## src/rtl/cnt_ctrl_pkg.sv

```systemverilog
// cnt_ctrl shared definitions.
// State encoding and default sizing.
package cnt_ctrl_pkg;

  localparam int DEF_WIDTH = 4;

  typedef enum logic [1:0] {
    IDLE  = 2'd0,
    RUN   = 2'd1,
    PAUSE = 2'd2,
    DONE  = 2'd3
  } state_e;

endpackage

```

## src/rtl/cnt_ctrl_if.sv

```systemverilog
// cnt_ctrl control/status bundle.
// master drives commands, slave is the sequencer.
interface cnt_ctrl_if
  import cnt_ctrl_pkg::*;
#(
  parameter int WIDTH = DEF_WIDTH
);

  logic             Start;
  logic             Stop;
  logic             Load;
  logic [WIDTH-1:0] D;
  logic [WIDTH-1:0] Limit;
  logic             Up;
  logic             Auto;
  logic [WIDTH-1:0] Q;
  logic             Busy;
  logic             Done;
  logic             Wrap;

  modport master (
    output Start, Stop, Load,
    output D, Limit, Up, Auto,
    input  Q, Busy, Done, Wrap
  );

  modport slave (
    input  Start, Stop, Load,
    input  D, Limit, Up, Auto,
    output Q, Busy, Done, Wrap
  );

endinterface

```

## src/rtl/cnt_ctrl_dp.sv

```systemverilog
// cnt_ctrl count register.
// Load beats enable; enable steps by up_i.
module cnt_ctrl_dp #(
  parameter int WIDTH = 4
) (
  input  logic             clk_i,
  input  logic             rst_n_i,
  input  logic             ld_i,
  input  logic [WIDTH-1:0] ld_val_i,
  input  logic             en_i,
  input  logic             up_i,
  output logic [WIDTH-1:0] q_o
);

  logic [WIDTH-1:0] q_q;
  logic [WIDTH-1:0] q_d;

  // next count: parallel load, step, or hold
  always_comb begin
    q_d = q_q;
    if (ld_i) begin
      q_d = ld_val_i;
    end else if (en_i) begin
      q_d = up_i ? q_q + 1'b1 : q_q - 1'b1;
    end
  end

  // count register, cleared on reset
  always_ff @(posedge clk_i or negedge rst_n_i) begin
    if (!rst_n_i) begin
      q_q <= '0;
    end else begin
      q_q <= q_d;
    end
  end

  assign q_o = q_q;

endmodule

```

## src/rtl/cnt_ctrl.sv

```systemverilog
// cnt_ctrl sequencer: IDLE/RUN/PAUSE/DONE.
// Drives the count register and status pulses.
module cnt_ctrl
  import cnt_ctrl_pkg::*;
#(
  parameter int WIDTH = DEF_WIDTH
) (
  input  logic       Clock,
  input  logic       Resetn,
  cnt_ctrl_if.slave  bus
);

  state_e           state_q;
  state_e           state_d;
  logic             done_q;
  logic             done_d;
  logic             wrap_q;
  logic             wrap_d;
  logic             ld;
  logic [WIDTH-1:0] ld_val;
  logic             en;
  logic [WIDTH-1:0] q;
  logic [WIDTH-1:0] s_val;
  logic [WIDTH-1:0] t_val;
  logic             at_t;

  // direction picks start value and terminal
  always_comb begin
    s_val = bus.Up ? '0 : bus.Limit;
    t_val = bus.Up ? bus.Limit : '0;
    at_t  = (q == t_val);
  end

  // next state, register controls, pulses
  always_comb begin
    state_d = state_q;
    ld      = 1'b0;
    ld_val  = bus.D;
    en      = 1'b0;
    done_d  = 1'b0;
    wrap_d  = 1'b0;
    if (bus.Load) begin
      ld      = 1'b1;
      state_d = IDLE;
    end else begin
      unique case (state_q)
        IDLE: begin
          if (bus.Start) begin
            ld      = 1'b1;
            ld_val  = s_val;
            state_d = RUN;
          end
        end
        RUN: begin
          if (bus.Stop) begin
            state_d = PAUSE;
          end else if (at_t && bus.Auto) begin
            ld     = 1'b1;
            ld_val = s_val;
            wrap_d = 1'b1;
          end else if (at_t) begin
            done_d  = 1'b1;
            state_d = DONE;
          end else begin
            en = 1'b1;
          end
        end
        PAUSE: begin
          if (bus.Stop) begin
            state_d = IDLE;
          end else if (bus.Start) begin
            state_d = RUN;
          end
        end
        DONE: begin
          if (bus.Stop) begin
            state_d = IDLE;
          end else if (bus.Start) begin
            ld      = 1'b1;
            ld_val  = s_val;
            state_d = RUN;
          end
        end
        default: state_d = IDLE;
      endcase
    end
  end

  // state and pulse registers
  always_ff @(posedge Clock or negedge Resetn) begin
    if (!Resetn) begin
      state_q <= IDLE;
      done_q  <= 1'b0;
      wrap_q  <= 1'b0;
    end else begin
      state_q <= state_d;
      done_q  <= done_d;
      wrap_q  <= wrap_d;
    end
  end

  cnt_ctrl_dp #(
    .WIDTH (WIDTH)
  ) u_dp (
    .clk_i    (Clock),
    .rst_n_i  (Resetn),
    .ld_i     (ld),
    .ld_val_i (ld_val),
    .en_i     (en),
    .up_i     (bus.Up),
    .q_o      (q)
  );

  assign bus.Q    = q;
  assign bus.Busy = (state_q == RUN);
  assign bus.Done = done_q;
  assign bus.Wrap = wrap_q;

endmodule

```

## src/flat_wrapper.sv

```systemverilog
// flat-port wrapper written by rule: the top's interface ports become plain ports
module cnt_ctrl_flat import cnt_ctrl_pkg::*;
#(
  parameter int WIDTH = DEF_WIDTH
)
  (Clock, Resetn, bus_Start, bus_Stop, bus_Load, bus_D, bus_Limit, bus_Up, bus_Auto, bus_Q, bus_Busy, bus_Done, bus_Wrap);
  cnt_ctrl_if #(.WIDTH(WIDTH)) bus_i ();
  input  logic Clock;
  input  logic Resetn;
  input wire logic [$bits(bus_i.Start)-1:0] bus_Start;
  input wire logic [$bits(bus_i.Stop)-1:0] bus_Stop;
  input wire logic [$bits(bus_i.Load)-1:0] bus_Load;
  input wire logic [$bits(bus_i.D)-1:0] bus_D;
  input wire logic [$bits(bus_i.Limit)-1:0] bus_Limit;
  input wire logic [$bits(bus_i.Up)-1:0] bus_Up;
  input wire logic [$bits(bus_i.Auto)-1:0] bus_Auto;
  output wire logic [$bits(bus_i.Q)-1:0] bus_Q;
  output wire logic [$bits(bus_i.Busy)-1:0] bus_Busy;
  output wire logic [$bits(bus_i.Done)-1:0] bus_Done;
  output wire logic [$bits(bus_i.Wrap)-1:0] bus_Wrap;
  assign bus_i.Start = bus_Start;
  assign bus_i.Stop = bus_Stop;
  assign bus_i.Load = bus_Load;
  assign bus_i.D = bus_D;
  assign bus_i.Limit = bus_Limit;
  assign bus_i.Up = bus_Up;
  assign bus_i.Auto = bus_Auto;
  assign bus_Q = bus_i.Q;
  assign bus_Busy = bus_i.Busy;
  assign bus_Done = bus_i.Done;
  assign bus_Wrap = bus_i.Wrap;
  cnt_ctrl #(.WIDTH(WIDTH)) u_core (.Clock(Clock), .Resetn(Resetn), .bus(bus_i));
endmodule
```

## config.mk

```make
export PLATFORM = asap7
export DESIGN_NAME = cnt_ctrl_flat
export DESIGN_NICKNAME = d
export VERILOG_FILES = /design/src/rtl/cnt_ctrl_pkg.sv /design/src/rtl/cnt_ctrl_if.sv /design/src/rtl/cnt_ctrl_dp.sv /design/src/rtl/cnt_ctrl.sv /design/src/flat_wrapper.sv
export SDC_FILE = /design/constraint.sdc
export NUM_CORES = 1
export LEC_CHECK = 0
export ABC_AREA = 1
export ABC_CLOCK_PERIOD_IN_PS = 410
export BUFFER_PORTS_ARGS = -buffer_cell BUFx2_ASAP7_75t_R
export CORE_ASPECT_RATIO = 1.25
export CORE_MARGIN = 1
export CORE_UTILIZATION = 35
export CORNER = TC
export DETAILED_ROUTE_END_ITERATION = 8
export HOLD_SLACK_MARGIN = 5.0
export SLEW_MARGIN = 20
export SYNTH_ARGS = -nofsm -noshare
export SYNTH_HDL_FRONTEND = slang
export SYNTH_SLANG_ARGS = --single-unit
```

## constraint.sdc

```tcl
# times in ps, capacitances in fF
create_clock -name Clock -period 410 [get_ports Clock]
set_clock_uncertainty 20 [all_clocks]
set_input_delay 82 -clock Clock [delete_from_list [all_inputs] [get_ports Clock]]
set_output_delay 82 -clock Clock [all_outputs]
set_load 1 [all_outputs]
```

==> results.md, run 1 <==
- Final HPWL DP: 220 µm
- Post-synth ARST share: 1.00
- Clock power share: 0.172
- Placed cell area: 16.5 µm²
- Initial Utilization: 0.365
- Setup TNS Final: 0 ps
- NetSw: 0.0412 mW
- Initial drt markers: 8
- Fin area: 16.8 µm²
- Setup crit start kind: input port
- P_leak: 10.2 nW
- Worst r2r dst: u_core.u_dp.q_o[2]
- Die Ht: 8.96 µm
- Distinct cells, synth: 24
- Ports: 22
- Root Buffer: BUFx2
- DRC viols: 0
- Cell taking the most area after synthesis: DFFASRHQNx1
- Reg2Reg Setup Slack: 103 ps
- Seq cells post-synth: 8
- Fin crit share: 0.771
- TritonCTS clock tree: built
- Synth Warn #: 1
- Mapped Area: 13.6 µm²
- Top_reg_cell synth: DFFASRHQNx1
- RR Startpoint: u_core.state_q[1]
- First-pass GRT wire length: 426 µm
- Routed Antenna Nets: 0
- Int Pwr: 0.0509 mW
- Tmin final: 316 ps
- Worst Path Required: 410 ps
- Max Root-Sink Buffers: 2
- Comb power frac: 0.565
- Final setup fails: 0
- Hold-fix buffers, CTS: 0
- H-Tree Depth: 1
- Worst reg2reg path depth: 8
- MaxCap Viol Count: 0
- Worst-path fanout max: 10
- Seq/Total Area, Yosys: 0.223
- Fin util: 0.451
- Sequential power share: 0.264
- Worst IR Drop VDD: 1.82 mV
- Nets: 156
- CTS Buf Count: 3
- Core ar.: 37.2 µm²
- RSZ-0062 raised after global routing: false
- Overall routed net length: 251 µm
- Number of global-route vias before repair: 1011
- Synth top area cells: DFFASRHQNx1 22%, XOR2x2 13%, OAI21x1 8.6%
- Synth Instances: 109
- Share of layout cells above drive strength 1: 0.377
- Slew headroom: 0.769
- Via count: 958
- Critical Path End: u_core.u_dp.q_o[2]
- Max-slew violation count: 0
- Worst-path clk slew: 16 ps
- Crit path launch: bus_Up
- Placed instance count: 185
- Die Area: 67.8 µm²
- Buffer count from post-CTS setup fixing: 0
- Worst-Margin Slew: 73.9 ps
- WS Path Type: input port to register
- Drt pass-1 iters: 2
- Largest net degree at the start of global routing: 12
- Worst Setup End Kind: register
- M3 Routed Length: 133 µm
- Post-route insts no fill: 188
- Routability cong.: 0.508
- Clk sinks: 8
- Mapped Avg Cell Area: 0.125 µm²
- Worst-Skew Late Latency: 38 ps
- Ant diodes: 0
- Max Clk Rate: 3.16 GHz
- Sw frac: 0.447
- Wirelength per Cell: 1.34 µm
- Area share of the largest cell type after synthesis: 0.223
- Final Hold Viols: 0
- Die width: 7.57 µm
- Row cnt: 25
- Pwr Density: 5500 nW/µm²
- Grt ovf: 0
- Post-CTS sizing: 0
- Worst hold-check path type: input port to async pin
- Area grow syn2layout: 23.4%
- Detail-routed via count per cell: 5.10
- Status: finished clean
- Worst EP arrival: 316 ps
- GRT Total Usage: 0.0494
- M4 routed WL: 17 µm
- M2 WL: 87 µm
- I/O Buffers: 21
==> Yosys cell counts (2+ instances only) <==
cell type     n
INVx2         5
AND3x1        4
NOR2x1       11
AOI21x1       8
AO21x1        2
DFFASRHQNx1   8
OAI21x1      10
AND2x2        2
OR4x1         2
NOR2x2        4
NAND2x2       5
XOR2x2       11
NAND2x1       9
NAND3x1       3
INVx1        16
==> stage by stage <==
stage                     power [mW]  hold slack [ps]  worst slack [ps]
after global routing          0.0961             18.1              86.6
after CTS                     0.0929             19.3              95.5
final                         0.0921             19.3              94.0
after global placement        0.0768             62.9              56.9
after detailed placement      0.0772             63.1              51.9
after floorplan               0.0679             40.8              95.7
==> cell families after synthesis <==
kind of cell,Yosys count,synth area share
and+or+nand+nor,42,0.330
DFF,8,0.223
buffers and inverters,23,0.0977
AOI/OAI and AO/OA,23,0.201
xor gates and xnor gates,11,0.130
other,1,0.00322
adders and majority gates,1,0.0150
==> registers in the layout, summed over array words and instances (netlist names) <==
name	count
u_core.bus.Done	1
u_core.bus.Wrap	1
u_core.state_q	2
u_core.u_dp.q_o	4
==> metal layers <==
layer  vias up  track usage  part of all wire
M6           0            0                 0
M5           0       0.0144             0.048
M2         521       0.0941              0.35
M7           -            0                 0
M3          29        0.108              0.53
M1         392            -                 -
M4          16       0.0218             0.068
==> worst min path at each step <==
stage                       from            endpoint
after floorplan           Resetn     u_core.bus.Done
after global placement    Resetn  u_core.u_dp.q_o[0]
after detailed placement  Resetn  u_core.u_dp.q_o[0]
final                     Resetn  u_core.u_dp.q_o[0]
after global routing      Resetn   u_core.state_q[1]
after CTS                 Resetn   u_core.state_q[1]
==> critical path, stage by stage <==
cell and delay [ps]:
BUFx2 35, NAND2x2 25, XOR2x2 33, NOR2x2 14, NAND2x2 12, OAI21x1 39, NOR2x2 33, OA21x2 27
OAI21x1 11
==> area by class of cell <==
class,count,area (µm²)
fillers,206,20.4
clock buffers,3,0.219
tie cells,8,0.350
repair buffers,21,1.53
flip-flops and latches,8,3.03
multi-input cells,77,9.17
well taps,50,1.46
inverters,21,0.991
==> placed cells by master, fill, tap and decap left out <==
cell type / Yosys / final
AND2x2: 2 / 2
AND3x1: 4 / 4
AND5x1: 1 / 1
AO21x1: 2 / 2
AOI21x1: 8 / 8
AOI221x1: 1 / 1
AOI22x1: 1 / 1
BUFx2: 1 / 24
DFFASRHQNx1: 8 / 8
FAx1: 1 / 1
INVx1: 16 / 16
INVx2: 5 / 5
NAND2x1: 9 / 9
NAND2x2: 5 / 5
NAND3x1: 3 / 3
NOR2x1: 11 / 11
NOR2x2: 4 / 4
OA21x2: 1 / 1
OAI21x1: 10 / 10
OR3x1: 1 / 1
OR4x1: 2 / 2
TIEHIx1: 1 / 8
XOR2x2: 11 / 11
==> power groups by stage <==
stage,Clock (mW),Combinational [mW],Sequential [mW]
after CTS,0.0159,0.0525,0.0244
after detailed placement,0,0.0524,0.0248
after global placement,0,0.0521,0.0247
after global routing,0.0168,0.0547,0.0246
final,0.0158,0.0520,0.0243
after floorplan,0,0.0439,0.0240
(Power assumes the default switching activity.)
==> inputs of run 2 (changes only) <==
--- a/config.mk
+++ b/config.mk
@@ -5,8 +5,8 @@
 export SDC_FILE = /design/constraint.sdc
 export NUM_CORES = 1
 export LEC_CHECK = 0
-export ABC_AREA = 1
-export ABC_CLOCK_PERIOD_IN_PS = 410
+export ABC_AREA = 0
+export ABC_CLOCK_PERIOD_IN_PS = 260
 export BUFFER_PORTS_ARGS = -buffer_cell BUFx2_ASAP7_75t_R
 export CORE_ASPECT_RATIO = 1.25
 export CORE_MARGIN = 1
==> constraint.sdc (replaced) <==
# times in ps, capacitances in fF
create_clock -name Clock -period 260 [get_ports Clock]
set_clock_uncertainty 20 [all_clocks]
set_input_delay 52 -clock Clock [delete_from_list [all_inputs] [get_ports Clock]]
set_output_delay 52 -clock Clock [all_outputs]
set_load 1 [all_outputs]
==> results.md, run 2 <==
- H-Tree Depth: 1 (unchanged)
- Final setup fails: 8 (+8)
- Post-synth top cells: 13 x INVx1, 10 x NAND2x1, 8 x DFFASRHQNx1, 7 x AOI21x1, 7 x OR3x1
- Status: finished, violations left
- Final Hold Viols: 0 (unchanged)
- Wirelength per Cell: 1.46 µm (+9.1%)
- Detail-routed via count per cell: 5.89 (+16%)
- M3 usage: 0.148 (+0.0400)
- NetSw: 0.0621 mW (+51%)
- Number of global-route vias before repair: 1323 (+31%)
- Row cnt: 25 (unchanged)
- Largest net degree at the start of global routing: 9 (-3)
- Synth top area cells: DFFASRHQNx1 22%, NAND2x1 6.3%, AOI21x1 5.9%
- Placed cell area: 19.5 µm² (+18%)
- RSZ-0062 raised after global routing: true
- Max reg flops: 4 (unchanged)
- Setup crit start kind: register
- M3 Routed Length: 186 µm (+40%)
- Initial Utilization: 0.368 (+0.00258)
- Comb power frac: 0.612 (+0.047)
- M2 WL: 105 µm (+21%)
- Ports: 22 (unchanged)
- Worst reg2reg path depth: 7 (-1)
- Pwr Density: 7740 nW/µm² (+41%)
- P_leak: 16.4 nW (+61%)
- Mapped Avg Cell Area: 0.124 µm² (about the same)
- Synth Warn #: 1 (unchanged)
- Tmin final: 316 ps
- Most Used Layer, Global Route: M3
- Worst r2r dst: u_core.state_q[0]
- Crit path launch: u_core.u_dp.q_o[1]
- Worst-path clk slew: 18 ps (+2 ps)
- Grt ovf: 0 (unchanged)
- Most common cell after layout, fill and taps aside: BUFx3
- Final HPWL DP: 286 µm (+30%)
- Ant diodes: 0 (unchanged)
- Most frequent cells in the layout: 34 x BUFx3, 26 x BUFx2, 12 x INVx1
- Core ar.: 37.9 µm² (+2.0%)
- MaxCap Viol Count: 0 (unchanged)
- Initial drt markers: 9 (+1)
- Worst IR Drop VDD: 3.06 mV (+68%)
- Reg2Reg Setup Slack: -56 ps (-159 ps)
- Max Root-Sink Buffers: 2 (unchanged)
- Max-slew violation count: 0 (unchanged)
- Routability cong.: 0.502 (-1.2%)
- Grt M4 use: 0.0137 (-0.00806)
- Distinct cells, synth: 39 (+63%)
- Die Area: 69.2 µm² (+2.0%)
- Seq cells post-synth: 8 (unchanged)
- Die Ht: 9.06 µm (+1.0%)
- Overall routed net length: 332 µm (+32%)
- Worst-Skew Late Latency: 39 ps (about the same)
- First-pass GRT wire length: 547 µm (+28%)
- Place WS: -65.7 ps (-118 ps)
- Slew headroom: 0.816 (+0.0466)
- Area grow syn2layout: 46.7%
- Worst-path fanout max: 6 (-4)
- DRC viols: 0 (unchanged)
- Drt pass-1 iters: 2 (unchanged)
- Worst Setup End Kind: register
- Clock power share: 0.157 (-0.015)
- Share of layout cells above drive strength 1: 0.545 (+0.168)
- Fin Hold WS: 16.4 ps (-2.89 ps)
- GRT M2 Usage: 0.110 (+0.0156)
- Synth Instances: 112 (+2.8%)
- I/O Buffers: 21 (unchanged)
- CTS Buf Count: 3 (unchanged)
- Int Pwr: 0.0962 mW (+89%)
- Fin crit share: 1.22
- Fin area: 20.4 µm² (+22%)
- Routed Antenna Nets: 0 (unchanged)
- Sequential power share: 0.230 (-0.034)
- Worst-Margin Slew: 58.9 ps (-14.9 ps)
- Setup ws final: -56.4 ps (-150 ps)
- Via count: 1343 (+40%)
- Root Buffer: BUFx2
- Violated checks: negative setup slack
- Clk sinks: 8 (unchanged)
- Count leader, synth: INVx1
- Post-synth ARST share: 1.00 (unchanged)
- GRT Total Usage: 0.0626 (+0.0131)
- M4 routed WL: 25 µm (+47%)
- Max Clk Rate: 3.16 GHz
- Worst Path Required: 258 ps (-152 ps)
- Sw frac: 0.392 (-0.0550)
- WS Path Type: register to register
- Cell taking the most area after synthesis: DFFASRHQNx1
- Nets: 196 (+26%)
- Seq/Total Area, Yosys: 0.218 (-0.00584)
- Mapped Area: 13.9 µm² (+2.7%)
- RR Startpoint: u_core.u_dp.q_o[1]
- Area share of the largest cell type after synthesis: 0.218 (-0.00584)
- Critical Path End: u_core.state_q[0]
- Top_reg_cell synth: DFFASRHQNx1
- Worst EP arrival: 315 ps (about the same)
- Fillers: 214 (+3.9%)
- Worst hold-check path type: input port to async pin
- Die width: 7.64 µm (+0.98%)
- TritonCTS clock tree: built
run 2: changes by cell type in the layout (fill, tap and decap cells not counted), sizes merged, moves of 6 or more:
cell and delta:
XOR2 -8, OR3 +6, OAI21 -9, BUF +40, NOR2 -15
run 2: kinds of logic (layout without fill, tap and decap cells):
family	Yosys count	count (layout)	share of synthesized area
AND/OR/NAND/NOR	43	43	0.306
AO/OA/AOI/OAI	30	30	0.270
buffers and inverters	23	82	0.116
flip-flops	8	8	0.218
XOR/XNOR	6	6	0.0722
adder cells (fa/ha/maj)	1	1	0.0146
other	1	8	0.00314
run 2: how the worst min path moves through the flow:
stage	endpoint	startpoint	slack, ps
after detailed placement	u_core.bus.Done	Resetn	33
after CTS	u_core.bus.Wrap	Resetn	16
after global placement	u_core.state_q[0]	Resetn	33
final	u_core.bus.Wrap	Resetn	16
after floorplan	u_core.bus.Done	Resetn	11
after global routing	u_core.bus.Done	Resetn	17
run 2: final cells by class:
type / instances / area (µm²) / share of cell area
clock buffers: 3 / 0.219 / 0.0107
flip-flops and latches: 8 / 3.03 / 0.148
multi-input cells: 80 / 9.26 / 0.453
well taps: 50 / 1.46 / 0.0713
repair buffers: 61 / 5.23 / 0.256
inverters: 18 / 0.889 / 0.0435
tie cells: 8 / 0.350 / 0.0171
run 2: critical path, cell delays in order, from the launching register on:
cell	delay, ps
DFFASRHQNx1	82
XOR2x2	39
AND4x1	18
OA33x2	49
BUFx3	25
AND3x2	19
OR3x1	28
AOI221x1	15
run 2: metal layers:
layer	up-vias	share of wire
M1	530	-
M2	733	0.32
M3	67	0.56
M4	13	0.075
M5	0	0.042
M6	0	0
M7	-	0
run 2: per-stage QoR:
stage | util | power (mW) | instances | TNS [ps]
final | 0.539 | 0.158 | 228 | -339
after floorplan | - | 0.0996 | 119 | -264
after CTS | 0.535 | 0.157 | 227 | -340
after detailed placement | 0.514 | 0.129 | 218 | -370
after global placement | 0.514 | 0.128 | 218 | -356
after global routing | 0.539 | 0.164 | 228 | -391
run 2: timing repair:
item	4_1_cts	5_1_grt
gates resized for setup	3	2
hold endpoints to repair	8	0
setup buffers	3	1
pin swaps	23	7
hold buffers	3	0
endpoints found under the setup margin	9	9
run 2: power by group through the flow:
stage / combinational, mW / sequential, mW / clock (mW)
floorplan: 0.0628 / 0.0369 / 0
global placement: 0.0912 / 0.0370 / 0
detailed placement: 0.0915 / 0.0371 / 0
CTS: 0.0953 / 0.0365 / 0.0249
global route: 0.101 / 0.0368 / 0.0261
finish: 0.0969 / 0.0365 / 0.0249
==> inputs of run 3 (changes only) <==
--- a/config.mk
+++ b/config.mk
@@ -5,15 +5,14 @@
 export SDC_FILE = /design/constraint.sdc
 export NUM_CORES = 1
 export LEC_CHECK = 0
-export ABC_AREA = 0
 export ABC_CLOCK_PERIOD_IN_PS = 260
 export BUFFER_PORTS_ARGS = -buffer_cell BUFx2_ASAP7_75t_R
-export CORE_ASPECT_RATIO = 1.25
 export CORE_MARGIN = 1
 export CORE_UTILIZATION = 35
 export CORNER = TC
 export DETAILED_ROUTE_END_ITERATION = 8
 export HOLD_SLACK_MARGIN = 5.0
+export PLACE_DENSITY = 0.64
 export SLEW_MARGIN = 20
 export SYNTH_ARGS = -nofsm -noshare
 export SYNTH_HDL_FRONTEND = slang
==> results.md, run 3 (synthesis gave the netlist of run 2 again) <==
- Slew headroom: 0.818 (+0.00186)
- Core ar.: 38.9 µm² (+2.6%)
- Nets: 199 (+1.5%)
- Die Ht: 8.31 µm (-8.2%)
- Violated checks: negative setup slack
- Ant diodes: 0 (unchanged)
- Area used by multi-input combinational logic: 9.26 µm² (unchanged)
- Max reg flops: 4 (unchanged)
- Worst-path clk slew: 19 ps (about the same)
- Final Hold Viols: 0 (unchanged)
- Max Root-Sink Buffers: 2 (unchanged)
- Overall routed net length: 359 µm (+8.1%)
- Tmin final: 318 ps (+1.92 ps)
- Pwr Density: 7990 nW/µm² (+3.3%)
- Worst-Skew Late Latency: 39 ps (about the same)
- Routability cong.: 0.493 (-1.9%)
- Initial drt markers: 15 (+6)
- Status: finished, violations left
- Initial Utilization: 0.358 (-0.00937)
- First-pass GRT wire length: 591 µm (+8.0%)
- Root Buffer: BUFx2
- I/O Buffers: 21 (unchanged)
- Fillers: 214 (unchanged)
- Setup ws final: -58.4 ps (-1.92 ps)
- Place WS: -62.7 ps (+2.98 ps)
- Reg area: 3.03 µm² (unchanged)
- Most frequent cells in the layout: 33 x BUFx3, 25 x BUFx2, 12 x INVx1
- Setup TNS Final: -361 ps (-22.4 ps)
- Final HPWL DP: 298 µm (+4.1%)
- WS Path Type: register to register
- Area grow syn2layout: 49.9%
- Grt ovf: 0 (unchanged)
- DRC viols: 0 (unchanged)
- Final setup fails: 10 (+2)
- Worst EP arrival: 334 ps (+20 ps)
- Via count: 1332 (-0.82%)
- Worst-path fanout max: 4 (-2)
- Worst-Margin Slew: 58.3 ps (-0.595 ps)
- Placed cell area: 19.5 µm² (+0.15%)
- Share of layout cells above drive strength 1: 0.552 (+0.00754)
- Worst hold-check path type: input port to async pin
- Most common cell after layout, fill and taps aside: BUFx3
- H-Tree Depth: 1 (unchanged)
- TritonCTS clock tree: built
- Max-slew violation count: 0 (unchanged)
- Max Clk Rate: 3.14 GHz (-0.60%)
- Wirelength per Cell: 1.58 µm (+8.6%)
- MaxCap Viol Count: 0 (unchanged)
- Die Area: 69.1 µm² (-0.23%)
- CTS Buf Count: 3 (unchanged)
- Fin crit share: 1.22 (+0.00737)
- Clk sinks: 8 (unchanged)
- Detail-routed via count per cell: 5.87 (-0.38%)
- Number of global-route vias before repair: 1358 (+2.6%)
- Largest net degree at the start of global routing: 8 (-1)
- RSZ-0062 raised after global routing: true
- Placed instance count: 215 (-1.4%)
- P_leak: 17.2 nW (+5.2%)
- Die width: 8.31 µm (+8.7%)
- Drt pass-1 iters: 4 (+2)
- Setup crit start kind: register
- Ports: 22 (unchanged)
- Fin area: 20.9 µm² (+2.2%)
- GRT Total Usage: 0.0685 (+0.00594)
- Worst Path Required: 276 ps (+18 ps)
- Worst Setup End Kind: register
- Worst IR Drop VDD: 2.03 mV (-34%)
- Post-route insts no fill: 227 (-0.44%)
- Row cnt: 23 (-8.0%)
- Fin Hold WS: 15.0 ps (-1.39 ps)
- Routed Antenna Nets: 0 (unchanged)
## run 3: final timing paths
kind | slack (ps) | cells after the start | start | end
worst max register to register | -58 | 7 | u_core.u_dp.q_o[1] | u_core.u_dp.q_o[0]
worst min-delay path | 15 | 3 | Resetn | u_core.state_q[0]
max in group asynchronous | 163 | 4 | Resetn | u_core.state_q[1]
min in group Clock | 16 | 3 | bus_Auto | u_core.bus.Done
worst max-delay path | -58 | 7 | u_core.u_dp.q_o[1] | u_core.u_dp.q_o[0]
worst min register to register | 59 | 2 | u_core.u_dp.q_o[3] | u_core.u_dp.q_o[3]
## run 3: through the flow
| step | power, mW | util |
|---|---|---|
| CTS | 0.165 | 0.533 |
| finish | 0.167 | 0.537 |
| detailed placement | 0.131 | 0.502 |
| global route | 0.173 | 0.537 |
| floorplan | 0.0996 | - |
| global placement | 0.130 | 0.502 |
## run 3: where the power goes
part / internal [mW] / switching [mW]
registers: 0.0313 / 0.00499
clock network: 0.0119 / 0.0143
logic: 0.0586 / 0.0460
## run 3: cell type report
class                           instances  area share
Clock buffer                            3      0.0105
Timing Repair Buffer                   64       0.278
Inverter                               18      0.0426
Tap cell                               46      0.0642
Multi-Input combinational cell         80       0.443
Sequential cell                         8       0.145
Tie cell                                8      0.0167
## run 3: what timing repair did
item                                    CTS  global route
gates resized for setup                   6             2
setup buffers                             6             2
hold buffers                              3             0
endpoints found under the setup margin   10            10
hold endpoints to repair                  8             0
pin swaps                                 8             4
## run 3: layer usage
layer  wire length [µm]  vias up  track usage
M7                    0        -            0
M6                    0        0            0
M5                   16        0       0.0218
M4                   24       21       0.0171
M3                  189       68        0.150
M2                  129      707        0.142
M1                    -      536            -
## run 3: critical path, cell delays in order, from the launching register on
cell and delay, ps:
DFFASRHQNx1 81, BUFx3 31, OR5x1 41, AO33x2 48
BUFx6f 22, OA22x2 23, OA21x2 23, OA22x2 24
